This run uses the ASAP7 PDK with modified .lib files. The gates' delay, capacitance and power values were changed, so the results differ from those of the original ASAP7. The other PDK files (.lef, .gds, wire RC) are unchanged.

## src/rtl/mem_arbiter.sv

```systemverilog
// Shares one RAM port between the instruction-fetch and data requesters.
// It alternates grants on contention, waits on ram_ready, and parks in a sticky error state if the RAM hangs.
module mem_arbiter #(
  parameter int unsigned MAX_WAIT = 15
) (
  input  logic        CLK,
  input  logic        nRST,
  input  logic        iREN,
  input  logic [31:0] iaddr,
  output logic [31:0] iload,
  output logic        ihit,
  input  logic        dREN,
  input  logic        dWEN,
  input  logic [31:0] daddr,
  input  logic [31:0] dstore,
  output logic [31:0] dload,
  output logic        dhit,
  output logic        ramREN,
  output logic        ramWEN,
  output logic [31:0] ramaddr,
  output logic [31:0] ramstore,
  input  logic [31:0] ramload,
  input  logic        ram_ready,
  output logic        busy,
  output logic        timeout
);

  typedef enum logic [2:0] {
    S_IDLE  = 3'd0,
    S_IACC  = 3'd1,
    S_DACC  = 3'd2,
    S_IDONE = 3'd3,
    S_DDONE = 3'd4,
    S_ERR   = 3'd5
  } state_e;

  localparam logic [7:0] MAX_WAIT_C = 8'(MAX_WAIT);

  state_e      state_q, state_d;
  logic        last_d_q, last_d_d;
  logic        wr_q, wr_d;
  logic [7:0]  wait_cnt_q, wait_cnt_d;
  logic [31:0] ramaddr_q, ramaddr_d;
  logic [31:0] ramstore_q, ramstore_d;
  logic [31:0] iload_q, iload_d;
  logic [31:0] dload_q, dload_d;
  logic        ihit_q, ihit_d;
  logic        dhit_q, dhit_d;
  logic        ramren_q, ramren_d;
  logic        ramwen_q, ramwen_d;
  logic        busy_q, busy_d;
  logic        timeout_q, timeout_d;
  logic        d_req_s;

  assign d_req_s = dREN | dWEN;

  // State register
  always_ff @(posedge CLK or negedge nRST) begin
    if (!nRST) begin
      state_q <= S_IDLE;
    end else begin
      state_q <= state_d;
    end
  end

  // Next-state logic; on a tie last_d_q picks the requester not served last time
  always_comb begin
    state_d = state_q;
    case (state_q)
      S_IDLE: begin
        if (d_req_s && (!iREN || !last_d_q)) begin
          state_d = S_DACC;
        end else if (iREN) begin
          state_d = S_IACC;
        end else begin
          state_d = S_IDLE;
        end
      end
      S_IACC: begin
        if (ram_ready) begin
          state_d = S_IDONE;
        end else if (wait_cnt_q == MAX_WAIT_C) begin
          state_d = S_ERR;
        end else begin
          state_d = S_IACC;
        end
      end
      S_DACC: begin
        if (ram_ready) begin
          state_d = S_DDONE;
        end else if (wait_cnt_q == MAX_WAIT_C) begin
          state_d = S_ERR;
        end else begin
          state_d = S_DACC;
        end
      end
      S_IDONE: state_d = S_IDLE;
      S_DDONE: state_d = S_IDLE;
      S_ERR:   state_d = S_ERR;
      default: state_d = S_IDLE;
    endcase
  end

  // Grant capture, wait counting, load-data latching and fairness flag
  always_comb begin
    wait_cnt_d = wait_cnt_q;
    last_d_d   = last_d_q;
    wr_d       = wr_q;
    ramaddr_d  = ramaddr_q;
    ramstore_d = ramstore_q;
    iload_d    = iload_q;
    dload_d    = dload_q;
    case (state_q)
      S_IDLE: begin
        wait_cnt_d = 8'd0;
        if (state_d == S_DACC) begin
          ramaddr_d  = daddr;
          ramstore_d = dstore;
          wr_d       = dWEN;
        end else if (state_d == S_IACC) begin
          ramaddr_d = iaddr;
        end else begin
          ramaddr_d = ramaddr_q;
        end
      end
      S_IACC, S_DACC: begin
        if (ram_ready) begin
          if (state_q == S_IACC) begin
            iload_d = ramload;
          end else if (!wr_q) begin
            dload_d = ramload;
          end else begin
            dload_d = dload_q;
          end
        end else if (wait_cnt_q != MAX_WAIT_C) begin
          wait_cnt_d = wait_cnt_q + 8'd1;
        end else begin
          wait_cnt_d = wait_cnt_q;
        end
      end
      S_IDONE: last_d_d = 1'b0;
      S_DDONE: last_d_d = 1'b1;
      S_ERR:   wait_cnt_d = wait_cnt_q;
      default: wait_cnt_d = wait_cnt_q;
    endcase
  end

  // Output decode from the next state so every port comes straight off a flop
  always_comb begin
    ramren_d  = (state_d == S_IACC) || ((state_d == S_DACC) && !wr_d);
    ramwen_d  = (state_d == S_DACC) && wr_d;
    ihit_d    = (state_d == S_IDONE);
    dhit_d    = (state_d == S_DDONE);
    busy_d    = (state_d != S_IDLE);
    timeout_d = (state_d == S_ERR);
  end

  // Datapath and output registers
  always_ff @(posedge CLK or negedge nRST) begin
    if (!nRST) begin
      last_d_q   <= 1'b0;
      wr_q       <= 1'b0;
      wait_cnt_q <= 8'd0;
      ramaddr_q  <= 32'd0;
      ramstore_q <= 32'd0;
      iload_q    <= 32'd0;
      dload_q    <= 32'd0;
      ihit_q     <= 1'b0;
      dhit_q     <= 1'b0;
      ramren_q   <= 1'b0;
      ramwen_q   <= 1'b0;
      busy_q     <= 1'b0;
      timeout_q  <= 1'b0;
    end else begin
      last_d_q   <= last_d_d;
      wr_q       <= wr_d;
      wait_cnt_q <= wait_cnt_d;
      ramaddr_q  <= ramaddr_d;
      ramstore_q <= ramstore_d;
      iload_q    <= iload_d;
      dload_q    <= dload_d;
      ihit_q     <= ihit_d;
      dhit_q     <= dhit_d;
      ramren_q   <= ramren_d;
      ramwen_q   <= ramwen_d;
      busy_q     <= busy_d;
      timeout_q  <= timeout_d;
    end
  end

  assign iload    = iload_q;
  assign dload    = dload_q;
  assign ihit     = ihit_q;
  assign dhit     = dhit_q;
  assign ramREN   = ramren_q;
  assign ramWEN   = ramwen_q;
  assign ramaddr  = ramaddr_q;
  assign ramstore = ramstore_q;
  assign busy     = busy_q;
  assign timeout  = timeout_q;

endmodule
```

## config.mk

```make
export PLATFORM = asap7
export DESIGN_NAME = mem_arbiter
export DESIGN_NICKNAME = d
export VERILOG_FILES = /design/src/rtl/mem_arbiter.sv
export SDC_FILE = /design/constraint.sdc
export NUM_CORES = 1
export LEC_CHECK = 0
export BC_NLDM_LIB_FILES = /design/modified/asap7sc7p5t_AO_RVT_FF_nldm_211120.lib /design/modified/asap7sc7p5t_INVBUF_RVT_FF_nldm_220122.lib /design/modified/asap7sc7p5t_OA_RVT_FF_nldm_211120.lib /design/modified/asap7sc7p5t_SIMPLE_RVT_FF_nldm_211120.lib /design/modified/asap7sc7p5t_SEQ_RVT_FF_nldm_220123.lib
export BUFFER_PORTS_ARGS = -buffer_cell BUFx2_ASAP7_75t_R
export CORE_ASPECT_RATIO = 1.75
export CORE_MARGIN = 1.5
export CORE_UTILIZATION = 50
export CORNER = BC
export CTS_BUF_LIST = BUFx8_ASAP7_75t_R
export DETAILED_ROUTE_END_ITERATION = 10
export MAX_ROUTING_LAYER = M5
export PLACE_DENSITY = 0.9
export RECOVER_POWER = 50
export SYNTH_ARGS = -nofsm -noshare
export SYNTH_HDL_FRONTEND = slang
export SYNTH_SLANG_ARGS = --single-unit
```

## constraint.sdc

```tcl
# times in ps, capacitances in fF
create_clock -name CLK -period 201 [get_ports CLK]
set_input_delay 40.2 -clock CLK [delete_from_list [all_inputs] [get_ports CLK]]
set_output_delay 40.2 -clock CLK [all_outputs]
set_load 0.5 [all_outputs]
```

## asap7_excerpts/config.mk

```make
# Some lines of asap7/config.mk
# The design's config.mk overrides what is set with ?=.
export DONT_USE_CELLS          = *x1p*_ASAP7* *xp*_ASAP7*
export DONT_USE_CELLS          += SDF* ICG*
export IO_PLACER_H             ?= M4
export IO_PLACER_V             ?= M5
export PLACE_DENSITY ?= 0.60
export MIN_ROUTING_LAYER       ?= M2
export MIN_CLK_ROUTING_LAYER   ?= M4
export MAX_ROUTING_LAYER       ?= M7
```

## asap7_excerpts/tech.lef

```lef
# Some lines of asap7/lef/asap7_tech_1x_201209.lef
LAYER M1
  TYPE ROUTING ;
  DIRECTION VERTICAL ;
  PITCH 0.036 ;
  WIDTH 0.018 ;
END M1
LAYER M2
  TYPE ROUTING ;
  DIRECTION HORIZONTAL ;
  WIDTH 0.018 ;
  PITCH 0.045 0.036 ;
END M2
LAYER M3
  TYPE ROUTING ;
  DIRECTION VERTICAL ;
  PITCH 0.036 ;
  WIDTH 0.018 ;
END M3
LAYER M4
  TYPE ROUTING ;
  DIRECTION HORIZONTAL ;
  PITCH 0.048 ;
  WIDTH 0.024 ;
END M4
LAYER M5
  TYPE ROUTING ;
  DIRECTION VERTICAL ;
  PITCH 0.048 ;
  WIDTH 0.024 ;
END M5
LAYER M6
  TYPE ROUTING ;
  DIRECTION HORIZONTAL ;
  PITCH 0.064 ;
  WIDTH 0.032 ;
END M6
LAYER M7
  TYPE ROUTING ;
  DIRECTION VERTICAL ;
  PITCH 0.064 ;
  WIDTH 0.032 ;
  TYPE ROUTING ;
  DIRECTION VERTICAL ;
END M7
# Some lines of asap7/lef/asap7sc7p5t_28_R_1x_220121a.lef
SITE asap7sc7p5t
  CLASS CORE ;
  SIZE 0.054 BY 0.270 ;
END asap7sc7p5t
```

## asap7_excerpts/setRC.tcl

```tcl
# Some lines of asap7/setRC.tcl
# Resistance in kohm and capacitance in fF, per um of wire. Final timing uses extracted values instead.
set_layer_rc -layer M2 -resistance 4.62311E-02 -capacitance 1.84542E-01
set_layer_rc -layer M3 -resistance 3.63251E-02 -capacitance 1.53955E-01
set_layer_rc -layer M4 -resistance 2.03083E-02 -capacitance 1.89434E-01
set_layer_rc -layer M5 -resistance 1.93005E-02 -capacitance 1.71593E-01
set_layer_rc -layer M6 -resistance 1.18619E-02 -capacitance 1.76146E-01
set_layer_rc -layer M7 -resistance 1.25311E-02 -capacitance 1.47030E-01
set_wire_rc -signal -resistance 3.23151E-02 -capacitance 1.73323E-01
set_wire_rc -clock -resistance 5.13971E-02 -capacitance 1.44549E-01
```

## asap7_excerpts/modified/cells.lib

```liberty
/* Modified .lib (not the original ASAP7 values) */
/* Excerpt of the modified library that the flow read. It holds, for a selection of cell families,
   the type with the most total area after synthesis of the first run. Some cells of the worst setup
   path after layout of the first run are included. Some of that path's arcs have their delay table,
   with only the index points near the path's slews and loads. Where several tables fit an arc's
   edges, the slowest sets its delay; tables that set no delay on this path are left out. Further
   tables are examples, with their first few index points only. Units and nominal conditions, the
   same in each file, are given once. Other cells, attributes and tables are omitted. */
/* /design/modified/asap7sc7p5t_AO_RVT_FF_nldm_211120.lib (modified) */
library (asap7sc7p5t_AO_RVT_FF_nldm_211120) {
  delay_model : table_lookup;
  capacitive_load_unit (1,ff);
  leakage_power_unit : "1pW";
  time_unit : "1ps";
  voltage_unit : "1V";
  nom_voltage : 0.77;
  lu_table_template (delay_template_7x7_x1) {
    variable_1 : input_net_transition;
    variable_2 : total_output_net_capacitance;
  }
  power_lut_template (power_template_7x7_x1) {
    variable_1 : input_transition_time;
    variable_2 : total_output_net_capacitance;
  }
  cell (AO21x1_ASAP7_75t_R) {
    area : 0.08748;
    leakage_power () {
      value : 109.9;
    }
    pin (Y) {
      direction : output;
      function : "(A1 * A2) + (B)";
      max_capacitance : 46.08;
      timing () {
        related_pin : "A1";
        timing_sense : positive_unate;
        timing_type : combinational;
        cell_rise (delay_template_7x7_x1) {
          index_1 ("5, 10");
          index_2 ("0.72, 1.44");
          values ( \
            "9.22912, 10.9317", \
            "9.88627, 11.5916" \
          );
        }
      }
      internal_power () {
        related_pin : "B";
        when : "(!A1 * !A2)";
        rise_power (power_template_7x7_x1) {
          index_1 ("5, 10, 20");
          index_2 ("0.72, 1.44");
          values ( \
            "0.0871941, 0.0912961", \
            "0.0830074, 0.0863828", \
            "0.080556, 0.0836157" \
          );
        }
      }
    }
    pin (A1) {
      direction : input;
      capacitance : 0.700609;
    }
    pin (A2) {
      direction : input;
      capacitance : 0.716615;
    }
    pin (B) {
      direction : input;
      capacitance : 0.716943;
    }
  }
}
/* /design/modified/asap7sc7p5t_INVBUF_RVT_FF_nldm_220122.lib (modified) */
library (asap7sc7p5t_INVBUF_RVT_FF_nldm_211120) {
  lu_table_template (delay_template_7x7_x1) {
    variable_1 : input_net_transition;
    variable_2 : total_output_net_capacitance;
  }
  power_lut_template (power_template_7x7_x1) {
    variable_1 : input_transition_time;
    variable_2 : total_output_net_capacitance;
  }
  cell (BUFx2_ASAP7_75t_R) {
    area : 0.0729;
    leakage_power () {
      value : 220.926;
    }
    pin (Y) {
      direction : output;
      function : "A";
      max_capacitance : 92.16;
    }
    pin (A) {
      direction : input;
      capacitance : 0.709762;
    }
  }
  cell (BUFx6f_ASAP7_75t_R) {
    area : 0.1458;
    pin (Y) {
      direction : output;
      function : "A";
      max_capacitance : 184.32;
      timing () {
        related_pin : "A";
        timing_sense : positive_unate;
        timing_type : combinational;
        cell_rise (delay_template_7x7_x1) {
          index_1 ("10, 20, 40");
          index_2 ("23.04, 46.08");
          values ( \
            "15.2427, 22.2275", \
            "16.9848, 23.9839", \
            "19.3917, 26.4244" \
          );
        }
      }
    }
    pin (A) {
      direction : input;
      capacitance : 1.63979;
    }
  }
  cell (INVx1_ASAP7_75t_R) {
    area : 0.04374;
    leakage_power () {
      value : 66.537;
    }
    pin (Y) {
      direction : output;
      function : "!A";
      max_capacitance : 46.08;
      timing () {
        related_pin : "A";
        timing_sense : negative_unate;
        timing_type : combinational;
        cell_fall (delay_template_7x7_x1) {
          index_1 ("40, 80");
          index_2 ("5.76, 11.52");
          values ( \
            "18.8024, 28.2258", \
            "24.5826, 36.5941" \
          );
        }
      }
      internal_power () {
        related_pin : "A";
        rise_power (power_template_7x7_x1) {
          index_1 ("5, 10");
          index_2 ("0.72, 1.44");
          values ( \
            "0.13738, 0.141489", \
            "0.132274, 0.134746" \
          );
        }
      }
    }
    pin (A) {
      direction : input;
      capacitance : 0.875156;
    }
  }
}
/* /design/modified/asap7sc7p5t_OA_RVT_FF_nldm_211120.lib (modified) */
library (asap7sc7p5t_OA_RVT_FF_nldm_211120) {
  lu_table_template (delay_template_7x7_x1) {
    variable_1 : input_net_transition;
    variable_2 : total_output_net_capacitance;
  }
  cell (OA211x2_ASAP7_75t_R) {
    area : 0.11664;
    leakage_power () {
      value : 142.831;
    }
    pin (Y) {
      direction : output;
      function : "(A1 * B * C) + (A2 * B * C)";
      max_capacitance : 92.16;
      timing () {
        related_pin : "C";
        timing_sense : positive_unate;
        timing_type : combinational;
        when : "(A1 * A2 * B)";
        cell_fall (delay_template_7x7_x1) {
          index_1 ("5, 10, 20");
          index_2 ("1.44, 2.88, 5.76");
          values ( \
            "27.1437, 30.0481, 34.6625", \
            "28.6706, 31.5883, 36.2155", \
            "31.9513, 34.8739, 39.486" \
          );
        }
      }
    }
    pin (A1) {
      direction : input;
      capacitance : 0.730574;
    }
    pin (A2) {
      direction : input;
      capacitance : 0.770066;
    }
    pin (B) {
      direction : input;
      capacitance : 0.589973;
    }
    pin (C) {
      direction : input;
      capacitance : 0.603802;
    }
  }
}
/* /design/modified/asap7sc7p5t_SIMPLE_RVT_FF_nldm_211120.lib (modified) */
library (asap7sc7p5t_SIMPLE_RVT_FF_nldm_250407) {
  lu_table_template (delay_template_7x7) {
    variable_1 : input_net_transition;
    variable_2 : total_output_net_capacitance;
  }
  cell (AND2x2_ASAP7_75t_R) {
    area : 0.08748;
    cell_leakage_power : 197.401;
    leakage_power () {
      value : 197.401;
    }
    pin (Y) {
      direction : output;
      function : "(A * B)";
      max_capacitance : 92.16;
      timing () {
        related_pin : "A";
        timing_sense : positive_unate;
        timing_type : combinational;
        cell_rise (delay_template_7x7) {
          index_1 ("5, 10");
          index_2 ("1.44, 2.88");
          values ( \
            "9.23567, 10.8171", \
            "9.85213, 11.432" \
          );
        }
      }
    }
    pin (A) {
      direction : input;
      capacitance : 0.74084;
    }
    pin (B) {
      direction : input;
      capacitance : 0.755884;
    }
  }
  cell (NAND2x1_ASAP7_75t_R) {
    area : 0.08748;
    cell_leakage_power : 195.701;
    leakage_power () {
      value : 195.701;
    }
    pin (Y) {
      direction : output;
      function : "(!A) + (!B)";
      max_capacitance : 46.08;
      timing () {
        related_pin : "A";
        timing_sense : negative_unate;
        timing_type : combinational;
        cell_rise (delay_template_7x7) {
          index_1 ("5, 10, 20");
          index_2 ("0.72, 1.44");
          values ( \
            "6.4366, 8.09848", \
            "7.797, 9.46881", \
            "10.2043, 12.1934" \
          );
        }
      }
    }
    pin (A) {
      direction : input;
      capacitance : 1.21925;
    }
    pin (B) {
      direction : input;
      capacitance : 1.22102;
    }
  }
  cell (NOR2x1_ASAP7_75t_R) {
    area : 0.08748;
    cell_leakage_power : 111.471;
    leakage_power () {
      value : 111.471;
    }
    pin (Y) {
      direction : output;
      function : "(!A * !B)";
      max_capacitance : 46.08;
      timing () {
        related_pin : "A";
        timing_sense : negative_unate;
        timing_type : combinational;
        cell_rise (delay_template_7x7) {
          index_1 ("10, 20");
          index_2 ("1.44, 2.88, 5.76");
          values ( \
            "10.3717, 14.2411, 21.8766", \
            "12.3984, 16.6979, 24.4048" \
          );
        }
      }
    }
    pin (A) {
      direction : input;
      capacitance : 1.45985;
    }
    pin (B) {
      direction : input;
      capacitance : 1.47961;
    }
  }
  cell (OR4x1_ASAP7_75t_R) {
    area : 0.10206;
    cell_leakage_power : 89.46;
    leakage_power () {
      value : 89.46;
    }
    pin (Y) {
      direction : output;
      function : "(A) + (B) + (C) + (D)";
      max_capacitance : 46.08;
    }
    pin (A) {
      direction : input;
      capacitance : 0.683207;
    }
    pin (B) {
      direction : input;
      capacitance : 0.638191;
    }
    pin (C) {
      direction : input;
      capacitance : 0.636827;
    }
    pin (D) {
      direction : input;
      capacitance : 0.655661;
    }
  }
  cell (OR4x2_ASAP7_75t_R) {
    area : 0.11664;
    pin (Y) {
      direction : output;
      function : "(A) + (B) + (C) + (D)";
      max_capacitance : 92.16;
      timing () {
        related_pin : "C";
        timing_sense : positive_unate;
        timing_type : combinational;
        cell_fall (delay_template_7x7) {
          index_1 ("20, 40");
          index_2 ("1.44, 2.88, 5.76");
          values ( \
            "20.2632, 22.228, 25.375", \
            "22.2895, 24.2582, 27.4103" \
          );
        }
      }
    }
    pin (A) {
      direction : input;
      capacitance : 0.683231;
    }
    pin (B) {
      direction : input;
      capacitance : 0.638529;
    }
    pin (C) {
      direction : input;
      capacitance : 0.63615;
    }
    pin (D) {
      direction : input;
      capacitance : 0.654904;
    }
  }
  cell (TIEHIx1_ASAP7_75t_R) {
    area : 0.04374;
    cell_leakage_power : 2.05833;
    leakage_power () {
      value : 2.05833;
    }
    pin (H) {
      direction : output;
      function : "1";
    }
  }
  cell (XOR2x2_ASAP7_75t_R) {
    area : 0.16038;
    cell_leakage_power : 260.238;
    leakage_power () {
      value : 260.238;
    }
    pin (Y) {
      direction : output;
      function : "(A * !B) + (!A * B)";
      max_capacitance : 92.16;
      timing () {
        related_pin : "A";
        timing_sense : non_unate;
        timing_type : combinational;
        cell_rise (delay_template_7x7) {
          index_1 ("5, 10, 20");
          index_2 ("1.44, 2.88");
          values ( \
            "20.185, 22.444", \
            "21.4671, 23.7298", \
            "23.697, 25.9616" \
          );
        }
      }
    }
    pin (A) {
      direction : input;
      capacitance : 1.41407;
    }
    pin (B) {
      direction : input;
      capacitance : 1.53607;
    }
  }
}
/* /design/modified/asap7sc7p5t_SEQ_RVT_FF_nldm_220123.lib (modified) */
library (asap7sc7p5t_SEQ_RVT_FF_nldm_220123) {
  lu_table_template (delay_template_7x7) {
    variable_1 : input_net_transition;
    variable_2 : total_output_net_capacitance;
  }
  power_lut_template (passive_power_template_7x1) {
    variable_1 : input_transition_time;
  }
  cell (DFFASRHQNx1_ASAP7_75t_R) {
    area : 0.37908;
    leakage_power () {
      value : 297.447;
    }
    pin (QN) {
      direction : output;
      function : "IQN";
      max_capacitance : 46.08;
      timing () {
        related_pin : "CLK";
        timing_sense : non_unate;
        timing_type : rising_edge;
        cell_rise (delay_template_7x7) {
          index_1 ("5, 10, 20, 40");
          index_2 ("2.88, 5.76, 11.52, 23.04");
          values ( \
            "27.3202, 33.0302, 42.7434, 60.9057", \
            "28.2217, 33.9305, 43.6655, 61.7889", \
            "29.8192, 35.5299, 45.2612, 63.3849", \
            "32.1369, 37.8471, 47.5745, 65.7095" \
          );
        }
      }
    }
    pin (CLK) {
      direction : input;
      capacitance : 0.598751;
      internal_power () {
        when : "(!D * !RESETN * !SETN * !QN)";
        rise_power (passive_power_template_7x1) {
          index_1 ("5, 10");
          values ( \
            "0.177285, 0.17472" \
          );
        }
      }
    }
    pin (D) {
      direction : input;
      capacitance : 0.741881;
    }
    pin (RESETN) {
      direction : input;
      capacitance : 0.955462;
    }
    pin (SETN) {
      direction : input;
      capacitance : 1.38571;
    }
    ff (IQN,IQNN) {
      clear : "!SETN";
      clocked_on : "CLK";
      next_state : "!D";
      preset : "!RESETN";
    }
  }
}
```

The following results are with the modified .lib, not the original.
# [Yosys cells after proc, flatten, opt, wreduce, memory -nomap -nowiden]
# Cells that the tools add are included.
[op_classes] add_sub_neg=1 muxes=15 n_bitwise=3 reduce_logical=19 eq_ne=14
[op_table] cell="two-way mux 32 bit" count=2
[op_table] cell="two-way mux 8 bit" count=2
[op_table] cell="one-hot mux 8 bit (2 select lines)" count=1
[op_table] cell="equality test 3 x 2 -> 1 bit, second input constant" count=4
[op_table] cell="equality test 3 bit, second input constant" count=4
[op_table] cell="two-way mux 3 bit" count=4
[op_table] cell="one-hot mux 3 bit (4 select lines)" count=1
[op_table] cell="adder 8 x 1 -> 8 bit, second input constant" count=1
[op_table] cell="equality test 8 x 4 -> 1 bit, second input constant" count=1
[op_table] cell="inequality test 8 x 4 -> 1 bit, second input constant" count=1
[op_table] cell="equality test 3 x 1 -> 1 bit, second input constant" count=2
[op_table] cell="AND reduction 3 bit" count=2
[op_table] cell="nonzero test 2 bit" count=3
[op_table] cell="inequality test 2 bit, second input constant" count=2
[op_table] cell="AND reduction 2 bit" count=2
[op_table] cell="AND reduction 4 bit" count=1
[op_table] cell="logical AND 1 bit" count=3
[op_table] cell="logical NOT 1 bit" count=3
[op_table] cell="logical NOT 3 bit" count=1
[op_table] cell="two-way mux 1 bit" count=3
[op_table] cell="nonzero test 3 bit" count=1
[op_table] cell="logical OR 1 bit" count=2
[op_table] cell="two-way mux 2 bit" count=1
[op_table] cell="inverter 1 bit" count=2
[op_table] cell="3 further kinds" count=3
[totals] reg_bits=147 wordCells=66 output_inout_bits=134

# [Depth between registers and ports, before layout]
# Gate-level depths: netlist of the first run.
[depth] ltp_word=11 ltp_mapped=8

# [Least setup slack after synthesis of the first run]
# No wires, ideal clock.
[synth_timing] kind="in2reg" start="input ram_ready" end="register ramaddr_q[22] (netlist: ramaddr[22])" setup_slack_ps=23.8 arrival_time_ps=168.5 cell_stages=7 setup_ps=8.7 path_cell_list="BUFx3 INVx1 OR4x2 OA211x2 NOR2x1 BUFx3 OA211x2"
[synth_via] elab_chain_len=5 elab_cells_between_ends=8
[synth_lines] element="start, declared" line="23" rtl="input logic ram_ready,"
[synth_lines] element="two-way mux 3 bit, on equally long branches" line="89, 80"
[synth_lines] element="one-hot mux 3 bit (4 select lines) (*)" line="69" rtl="case (state_q)"
[synth_lines] element="equality test 3 x 2 -> 1 bit or equality test 3 x 1 -> 1 bit (tied branches)" line="116, 120"
[synth_lines] element="nonzero test 2 bit (no line)"
[synth_lines] element="AND reduction 2 bit (no line)"
[synth_lines] element="end signal, assigned" line="178" rtl="ramaddr_q <= ramaddr_d;"
[synth_lines] element="end, declared" line="43" rtl="logic [31:0] ramaddr_q, ramaddr_d;"
# Every way passes the cells marked *; elsewhere a longest branch is shown, timed or not.
# A chain may end at the register's enable or synchronous reset.

# [Final worst setup path of the first run]
[layout_timing] start="register state_q[2]" end="register ramaddr_q[10] (netlist: ramaddr[10])"
[layout_via] elab_chain_len=5 elab_cells_between_ends=10
[layout_lines] element="start, declared" line="39" rtl="state_e state_q, state_d;"
[layout_lines] element="start signal, assigned" line="62" rtl="state_q <= state_d;"
[layout_lines] element="equality test 3 bit, or another cell as far along" line="69"
[layout_lines] element="one-hot mux 3 bit (4 select lines)" line="69"
[layout_lines] element="equality test 3 x 2 -> 1 bit or equality test 3 x 1 -> 1 bit (tied branches)" line="116, 120"
[layout_lines] element="nonzero test 2 bit (no line)"
[layout_lines] element="AND reduction 2 bit (no line)"
# Parallel ways exist; a longest one is shown, timed or not.

# [Cells and area after synthesis of the first run, for the excerpt's cell types]
[synth_cell_usage] cell="DFFASRHQNx1" count=147 total_area_um2=55.725
[synth_cell_usage] cell="AO21x1" count=103 total_area_um2=9.010
[synth_cell_usage] cell="INVx1" count=145 total_area_um2=6.342
[synth_cell_usage] cell="AND2x2" count=67 total_area_um2=5.861
[synth_cell_usage] cell="OA211x2" count=34 total_area_um2=3.966
[synth_cell_usage] cell="OR4x1" count=35 total_area_um2=3.572
[synth_cell_usage] cell="NOR2x1" count=40 total_area_um2=3.499
[synth_cell_usage] cell="NAND2x1" count=36 total_area_um2=3.149
[synth_cell_usage] cell="BUFx2" count=32 total_area_um2=2.333
[synth_cell_usage] cell="BUFx6f" count=5 total_area_um2=0.729
[synth_cell_usage] cell="XOR2x2" count=1 total_area_um2=0.160
[synth_cell_usage] cell="OR4x2" count=1 total_area_um2=0.117
[synth_cell_usage] cell="TIEHIx1" count=1 total_area_um2=0.044
[synth_cell_usage] cell="other types (16)" count=80 total_area_um2=8.194
[synth_cell_usage] cell="total" count=727 total_area_um2=102.702

# [Cell delays on the worst setup path of the routed design of the first run]
# Extracted parasitics: loads include the wires, and delays are computed at the effective capacitance, not at the whole load.
[layout_launch] kind="reg2reg" launch_clock_arrival_ps=33.9
[layout_path_arcs] cell="DFFASRHQNx1" pins="CLK -> QN" edges="rise -> rise" wire_delay_in_ps=0.0 input_transition_ps=10.8 output_load_fF=9.52 cell_delay_ps=40.0 t_out_ps=73.9
[layout_path_arcs] cell="INVx1" pins="A -> Y" edges="rise -> fall" wire_delay_in_ps=0.8 input_transition_ps=40.1 output_load_fF=6.44 cell_delay_ps=19.7 t_out_ps=94.3
[layout_path_arcs] cell="OR4x2" pins="C -> Y" edges="fall -> fall" wire_delay_in_ps=0.4 input_transition_ps=27.6 output_load_fF=1.54 cell_delay_ps=21.1 t_out_ps=115.8
[layout_path_arcs] cell="OA211x2" pins="C -> Y" edges="fall -> fall" wire_delay_in_ps=0.1 input_transition_ps=7.3 output_load_fF=3.36 cell_delay_ps=31.4 t_out_ps=147.3
[layout_path_arcs] cell="NOR2x1" pins="A -> Y" edges="fall -> rise" wire_delay_in_ps=0.3 input_transition_ps=16.3 output_load_fF=1.81 cell_delay_ps=12.6 t_out_ps=160.3
[layout_path_arcs] cell="BUFx6f" pins="A -> Y" edges="rise -> rise" wire_delay_in_ps=0.2 input_transition_ps=15.5 output_load_fF=29.69 cell_delay_ps=14.0 t_out_ps=174.4
[layout_path_arcs] cell="OA211x2" pins="A1 -> Y" edges="rise -> rise" wire_delay_in_ps=9.4 input_transition_ps=36.9 output_load_fF=0.79 cell_delay_ps=26.0 t_out_ps=209.7
[layout_capture] arrival_time_ps=209.8 required_time_ps=225.5 setup_slack_ps=15.7

The following results are with the modified .lib, not the original.
==> metrics, run 1 <==
flip-flop and latch area=roughly 56 um2; synthesized area per cell=around 0.14 um2; postcts setup bufs=0; area of the mapped netlist=roughly 100 um2; clock transition at the registers of the reported paths=~11 ps; Crit. End Element=flip-flop; HP Class=in -> reg; Placed Area=about 130 um2; worst path required time=226 ps; Worst Skew=3.57 ps; LEAKAGE=124 nW; final core area utilization=~67%; GRT M2 Usage=17.3%; M3 Use GR=21.0%; final cell area excluding filler cells=about 140 um2; antenna cell count=0; CP delay by family, top=compound AO/OA/AOI/OAI gates; Post-CTS Hold Buffers=0; footprint of the multi-input gates=between 30 and 40 um2; io pins=268; status=complete, no violations; most frequent cell on the critical path=OA211x2; M4 Track Usage GR=under 10%; Initial Util=51.0%; synth unique cells=29; die area=304 um2; CTS buffer count=17; crit path DAT=about 210 ps; routed vias/inst=6.05; Adder-Cell Fraction of Synth Area=0%; chip width=13.8 um; final hold violation count=0; Rows=69; Worst path max stage delay=around 40 ps; highest clock rate=between 5 and 6 GHz; htree depth=4; synthesized netlist cell count=about 730; Total GRT Usage=12.6%; Tcrit/Tclk final=between 90 and 100%; number of cells on the worst reg-to-reg path=6; CTS resizes=0; Post-synth top cells=DFFASRHQNx1, INVx1, AO21x1; Hold Path End=iload[23]; FILL cells=961; CORE AREA=201 um2; RSZ-0062 raised after global routing=false; Synth area leaders=DFFASRHQNx1, AO21x1, INVx1, AND2x2, OA211x2; worst r2r src=state_q[2]; number of global-route vias before repair=approximately 7500; share of cells above drive strength 1=between 40 and 50%; crit path buf inv count=2; Critical Path Fanout Max=33; Antenna Violating Nets Remaining=0; Worst-Skew Late Latency=34 ps; Yosys top cell area share=between 50% and 60%; WL/cell=about 1.9 um; crit path kind=reg -> reg; Die Y=22.0 um; Async SR Flop Fraction=100%; simple-gate share of the synthesized area=between 20% and 30%; TNS Setup=0 ps; Rel. slew slack=about two thirds; starting DRC count in detailed routing=about 150; Hold Startpoint=ramload[23]; global route overflow=0; Hold Path Depth=2; R2R Path End=ramaddr[10]; drt pass-1 iters=4; Compound-Gate Fraction of Synth Area=15.2%; largest net degree at the start of global routing=between 50 and 60; number of synthesized register bits=between 100 and 150; Final HPWL DP=~2.0 mm; Synth Flop Type=DFFASRHQNx1; xor and xnor area share after synthesis=0.156%; Sink Count=about 150; Worst Tran Pin Value=105 ps; gr busiest metal=M3; root cell of the clock tree=BUFx8; post-route DRC violation count=0; largest family of logic cells by synthesized area=simple AND/OR/NAND/NOR gates; Pwr Density=between 30000 and 40000 mW/mm2; placed cell count=1256; crit path launch type=flip-flop; final setup vio count=0; CP Cell Sequence=INVx1, OR4x2, OA211x2, NOR2x1, BUFx6f, OA211x2; cell taking the most area after synthesis=DFFASRHQNx1; sequential share of the synthesized area=between 50% and 60%; clk buf depth=2; non-filler cells, final=1288; maxcap violations=0; YS warnings=1; max-slew violation count=0; drt total wl=between 2 and 2.5 mm; nets=1271; GPL Wtd Cong=~0.60; Slowest cell on crit path=DFFASRHQNx1; R2R Setup Slk=about 16 ps; CTS tree=built; fin crit period=around 190 ps; first-pass GRT wire length=around 3.8 mm; most frequent cell after synthesis=DFFASRHQNx1; Synth-to-Final Area Change=32.0%; Via Count=7798; PortBufs=approximately 270; maximum vdd drop=17.2 mV
## state kept, by name, indices dropped and copies added, names as in the netlist
register    cells
busy            1
dhit            1
dload          32
ihit            1
iload          32
last_d_q        1
ramREN          1
ramWEN          1
ramaddr        32
ramstore       32
state_q         3
timeout         1
wait_cnt_q      8
wr_q            1
## cell type report
class	count	share of cell area, %
clock buffer	20	2.58
clock inverter	12	0.699
inverter	146	4.71
multi-input combinational	388	27.1
sequential	147	41.1
tap	138	2.97
tie	147	4.74
timing repair buffer	290	16.1
## cells by family after synthesis
kind of cell           Yosys count
AO/OA/AOI/OAI                  156
XOR/XNOR                         1
buffers and inverters          191
flip-flops                     147
other                            1
AND/OR/NAND/NOR                231
## power by group
group / internal, mW / leakage, nW / switching [mW]
registers: 0.973 / 26.4 / 0.359
logic: 1.18 / 88.5 / 1.56
clock network: 0.377 / 9.10 / 0.508
total: 2.52 / 124 / 2.43
## how the worst max path moves through the flow
| stage | from | endpoint | slack [ps] | cells past startpoint |
|---|---|---|---|---|
| finish | state_q[2] | ramaddr[10] | 16 | 6 |
| global route | state_q[2] | ramaddr[13] | 15 | 6 |
| CTS | state_q[2] | ramaddr[13] | 28 | 6 |
| detailed placement | dWEN | ramaddr[13] | 22 | 7 |
| global placement | dWEN | ramaddr[12] | 24 | 7 |
| floorplan | ram_ready | ramaddr[22] | 24 | 7 |
## placed cells by master (no fill, tap or decap), drive strengths merged
master     count
AOI21          5
NAND3          1
OR4           36
AND4           3
INV          158
OR3            6
AO32           1
AND3           7
DFFASRHQN    147
OAI21          4
OR2           35
AO211          2
XOR2           1
AOI211         1
AND2          67
AO31           1
BUF          310
AO21         103
OA211         34
TIEHI        147
OA21           4
NAND2         36
NOR2          40
OAI22          1
## worst reg2reg max path: cells and delay by family (launching register included)
family,cells,stage delay (ps)
AOI/OAI and AO/OA,2,67
buffers and inverters,2,35
DFF,1,40
and+or+nand+nor,2,34
## metrics by stage
stage	hold WS (ps)	total power, mW	setup slack, ps
global placement	25.9	4.04	23.7
detailed placement	26.3	4.09	21.9
CTS	16.7	4.98	28.1
global route	15.4	5.16	15.1
floorplan	25.0	3.34	23.8
finish	17.0	4.95	15.7
## layer usage
layer / vias up / wire length, um
M5: 0 / 209
M4: 183 / 245
M2: 4083 / 735
M6: 0 / 0
M7: - / 0
M1: 2961 / -
M3: 571 / 1280
No activity file was read; power rests on OpenSTA's default activity.
==> run 2, diff against run 1 <==
BUFFER_PORTS_ARGS = -buffer_cell BUFx3_ASAP7_75t_R   (was -buffer_cell BUFx2_ASAP7_75t_R)
The following results are with the modified .lib, not the original.
==> run 2 against run 1 <==
Compared with the run above: worst setup slack worse by 2.1 ps; flip-flop and latch count stayed put; final cell count stayed put; clock-buffer cell count is 2 higher; total power is 2.1% higher; fmax is 1.1% lower; worst hold slack worse by 0.36 ps; first-iteration DRC count is 40% higher; non-clock buffer count stayed put; largest power group unchanged; clock power hardly changed; wire length is 2.8% higher; die area stayed put.
==> metrics, run 2 (synthesized netlist as in run 1, its figures left out) <==
largest net degree at the start of global routing=56 (unchanged); Worst Skew=3.24 ps (-0.332 ps); clock transition at the registers of the reported paths=11 ps (about the same); htree depth=4 (unchanged); Via Count=7862 (+0.82%); fin crit period=187 ps (+2.09 ps); die area=304 um2 (unchanged); most frequent cells in the layout=BUFx3, INVx1, DFFASRHQNx1, TIEHIx1, AO21x1; Pwr Density=36500 mW/mm2 (about the same); share of cells above drive strength 1=40.5% (-0.26 points); Tcrit/Tclk final=93.2% (+1.0 points); clk buf depth=2 (unchanged); Hold Path Depth=2 (unchanged); first-pass GRT wire length=3.96 mm (+5.0%); Initial Util=51.0% (unchanged); routed vias/inst=6.10 (+0.82%); GPL Wtd Cong=0.589 (-2.0%); starting DRC count in detailed routing=211 (+40%); M3 wire length=1.33 mm (+4.2%); Rows=69 (unchanged); Final HPWL DP=1.99 mm (+1.8%); Slowest cell on crit path=DFFASRHQNx1; status=complete, no violations; highest clock rate=5.34 GHz (-1.1%); Worst Tran Pin Value=131 ps (+25.7 ps); commonest non-fill, non-tap cell in the layout=BUFx3; crit path DAT=212 ps (+2 ps); pre-CTS WS=24.4 ps (+2.53 ps); io pins=268 (unchanged); final setup vio count=0 (unchanged); number of global-route vias before repair=7777 (+4.3%); number of cells on the worst reg-to-reg path=6 (unchanged); Rel. slew slack=59.1% (-8.0 points); CTS tree=built; Worst path max stage delay=40 ps (about the same); Synth-to-Final Area Change=34.8%; crit path launch type=flip-flop; Die Y=22.0 um (unchanged); CP Cell Sequence=INVx1, OR4x2, BUFx3, INVx1, BUFx3, AO21x1; root cell of the clock tree=BUFx8; Worst-Skew Late Latency=33 ps (about the same); Critical Path Fanout Max=33 (unchanged); worst path required time=225 ps (about the same); CTS resizes=0 (unchanged); M2 wire length=747 um (+1.6%); Crit. End Element=flip-flop; drt total wl=2.54 mm (+2.8%); final hold violation count=0 (unchanged); DR WL M4=239 um (-2.4%); Post-CTS Hold Buffers=0 (unchanged); CTS buffer count=17 (unchanged); Total GRT Usage=13.2% (+0.60 points); postcts setup bufs=0 (unchanged); RSZ-0062 raised after global routing=false; LEAKAGE=135 nW (+9.1%); chip width=13.8 um (unchanged); Sink Count=147 (unchanged); drt pass-1 iters=4 (unchanged); max-slew violation count=0 (unchanged); CORE AREA=201 um2 (unchanged); maximum vdd drop=20.9 mV (+22%); min setup slack post-route=13.6 ps (-2.09 ps); WL/cell=1.97 um (+2.8%); crit path kind=reg -> reg; TNS Setup=0 ps (unchanged); maxcap violations=0 (unchanged); nets=1271 (unchanged); PortBufs=267 (unchanged); HP Class=in -> reg; post-route DRC violation count=0 (unchanged); global route overflow=0 (unchanged); antenna cell count=0 (unchanged); Antenna Violating Nets Remaining=0 (unchanged)
## run 2: cell type report
type	instances	area (um2)
Tie cell	147	6.43
Sequential cell	147	55.7
Fill cell	1047	62.7
Tap cell	138	4.02
Timing Repair Buffer	290	24.6
Multi-Input combinational cell	388	36.7
Inverter	146	6.39
Clock inverter	10	0.685
Clock buffer	22	3.85
## run 2: worst max-delay path, delay by kind of cell, from the launching register on
family                 cells  cell delay (ps)
buffers and inverters      4               73
flip-flops                 1               40
AND/OR/NAND/NOR            1               21
AO/OA/AOI/OAI              1               14
## run 2: final timing paths
path                                       to  slack, ps     startpoint
worst min register to register  wait_cnt_q[5]         26  wait_cnt_q[5]
max in group asynchronous        ramstore[26]         96           nRST
worst min-delay path                dload[24]         17    ramload[24]
worst max register to register      iload[28]         14     state_q[2]
min in group asynchronous           dload[23]         29           nRST
worst max-delay path                iload[28]         14     state_q[2]
## run 2: through the flow
step	area, um2	util, %	std cells	total power, mW	hold slack (ps)
finish	138	68.8	1288	5.06	16.7
detailed placement	135	67.2	1256	4.27	26.9
global placement	135	67.2	1256	4.22	25.9
CTS	140	69.4	1288	5.17	16.3
floorplan	109	-	873	3.34	25.0
global route	138	68.8	1288	5.28	15.6
## run 2: per-layer routing
metal  up-vias  global-route usage [%]  part of all wire (%)
M7           -                       -                     0
M6           0                       -                     0
M5           0                    5.40                   8.6
M4         191                    3.68                   9.4
M3         572                    22.0                    52
M2        4138                    18.3                    29
M1        2961                       -                     -
## run 2: where the power goes
group,leakage [nW],switching [mW],total (mW),internal [mW]
clock,9.40,0.480,0.883,0.403
sequential,26.4,0.365,1.34,0.973
combinational,99.5,1.58,2.84,1.26
==> run 3, diff against run 2 <==
BUFFER_PORTS_ARGS = unset   (was -buffer_cell BUFx3_ASAP7_75t_R)
DONT_BUFFER_PORTS = 1   (was unset)
PLACE_DENSITY = 0.79   (was 0.9)
The following results are with the modified .lib, not the original.
==> run 3 against run 2 <==
Compared with the run above: clock power fell by 7.9%; critical endpoint is now ramaddr[9]; design area fell by 17%; highest routed layer unchanged; register-to-register slack gained 2 ps; critical path depth did not move; sequential share of layout area up 8.2 points; die area unchanged; worst setup slack better by 2.1 ps; final cell count down 21%; largest cell class unchanged; non-clock buffer count is 274 lower; worst hold slack got worse by 15 ps; wire length is 11% lower; critical path type unchanged; combinational power down 23%.
==> metrics, run 3 (synthesized netlist as in run 1, its figures left out) <==
CTS tree=built; Antenna Violating Nets Remaining=0 (unchanged); Tcrit/Tclk final=92.2% (-1.0 points); FILL cells=1039 (-0.76%); Pwr Density=37600 mW/mm2 (+3.1%); Crit. End Element=flip-flop; max-slew violation count=0 (unchanged); root cell of the clock tree=BUFx8; Via Count=6678 (-15%); Rows=69 (unchanged); routed vias/inst=6.60 (+8.1%); LEAKAGE=91.6 nW (-32%); post-route DRC violation count=0 (unchanged); maxcap violations=0 (unchanged); final hold violation count=0 (unchanged); Net Sw Frac=50.7% (+2.8 points); postcts setup bufs=0 (unchanged); Final HPWL DP=1.69 mm (-15%); clock transition at the registers of the reported paths=11 ps (about the same); drt pass-1 iters=3 (-1); Worst-Skew Late Latency=34 ps (about the same); worst path required time=230 ps (+4 ps); Synth-to-Final Area Change=11.9%; fin crit period=185 ps (-2.10 ps); Clock power frac=18.8% (+1.3 points); crit path kind=reg -> reg; CORE AREA=201 um2 (unchanged); status=complete, no violations; largest net degree at the start of global routing=148 (+160%); first-pass GRT wire length=3.44 mm (-13%); M2 wire length=703 um (-5.9%); io pins=268 (unchanged); crit path launch type=flip-flop; share of cells above drive strength 1=22.0% (-19 points); highest clock rate=5.40 GHz (+1.1%); number of cells on the worst reg-to-reg path=6 (unchanged); crit path DAT=214 ps (+2 ps); Comb pwr share=50.4% (-5.7 points); Initial Util=51.0% (unchanged); Worst Tran Pin Value=207 ps (+76.4 ps); RSZ-0062 raised after global routing=false; PortBufs=0 (-100%); Post-CTS Hold Buffers=0 (unchanged); maximum vdd drop=17.7 mV (-15%); CTS resizes=0 (unchanged); chip width=13.8 um (unchanged); WL/cell=2.23 um (+13%); R2R Path End=ramaddr[9]; Worst Skew=3.50 ps (+0.261 ps); DR WL M4=273 um (+14%); nets=997 (-22%); clk buf depth=2 (unchanged); R2R Setup Slk=16 ps (+2 ps); HP Class=in -> async; NetSw=2.19 mW (-9.4%); htree depth=4 (unchanged); drt total wl=2.25 mm (-11%); CTS buffer count=17 (unchanged); Critical Path Fanout Max=37 (+12%); Rel. slew slack=35.2% (-24 points); Internal Power=2.13 mW (-19%); GPL Wtd Cong=0.603 (+2.3%); antenna cell count=0 (unchanged); Final Total Pwr=4.33 mW (-14%); starting DRC count in detailed routing=250 (+18%); die area=304 um2 (unchanged); M3 wire length=1.07 mm (-20%); Die Y=22.0 um (unchanged); Sink Count=147 (unchanged); Total GRT Usage=11.6% (-1.6 points); most frequent cells in the layout=INVx1, DFFASRHQNx1, TIEHIx1, AO21x1, AND2x2; global route overflow=0 (unchanged); final setup vio count=0 (unchanged); TNS Setup=0 ps (unchanged); number of global-route vias before repair=6290 (-19%); worst r2r src=state_q[2]; Sequential Power Share=30.8% (+4.4 points)
## run 3: power groups by stage
stage	clock network, mW	registers, mW	logic (mW)
2_1_floorplan	0	1.29	2.05
3_3_place_gp	0	1.33	2.17
3_5_place_dp	0	1.34	2.19
4_1_cts	0.828	1.33	2.20
5_1_grt	0.863	1.36	2.31
6_report	0.813	1.33	2.18
## run 3: stage by stage
step / util, % / instance area, um2 / setup slack (ps) / std cells / hold slack, ps
CTS: 57.1 / 115 / 19.4 / 1012 / 5.30
floorplan: - / 109 / 23.8 / 873 / 25.0
global placement: 55.2 / 111 / 24.7 / 982 / 25.8
global route: 57.1 / 115 / 13.0 / 1012 / 4.95
finish: 57.1 / 115 / 15.7 / 1012 / 1.93
detailed placement: 55.2 / 111 / 22.5 / 982 / 26.2
## run 3: how the worst max path moves through the flow
stage | depth (start not counted) | end | slack [ps] | startpoint
floorplan | 7 | ramaddr[22] | 24 | ram_ready
global placement | 6 | ramaddr[12] | 25 | state_q[2]
detailed placement | 6 | ramaddr[8] | 22 | state_q[2]
CTS | 6 | ramaddr[9] | 19 | state_q[2]
global route | 6 | ramaddr[8] | 13 | state_q[2]
finish | 6 | ramaddr[9] | 16 | state_q[2]
## run 3: area by class of cell
cell class / count / area [um2] / area share (%)
multi-input cells: 388 / 36.7 / 32.0
inverters: 146 / 6.42 / 5.58
flip-flops and latches: 147 / 55.7 / 48.5
tie cells: 147 / 6.43 / 5.59
repair buffers: 16 / 1.63 / 1.42
well taps: 138 / 4.02 / 3.50
clock inverters: 12 / 0.816 / 0.710
clock buffers: 18 / 3.15 / 2.74
## run 3: critical path, cell delays in order, from the launching register on
cell,delay [ps]
DFFASRHQNx1,42
INVx3,11
OR4x2,20
OA211x2,30
BUFx3,21
OR4x1,20
OA211x2,25
## run 3: per-layer routing
metal	GRT usage, %	up-vias	part of all wire (%)
M5	4.80	0	9.2
M3	17.5	499	47
M7	-	-	0
M1	-	2411	-
M4	4.87	174	12
M2	16.8	3594	31
M6	-	0	0
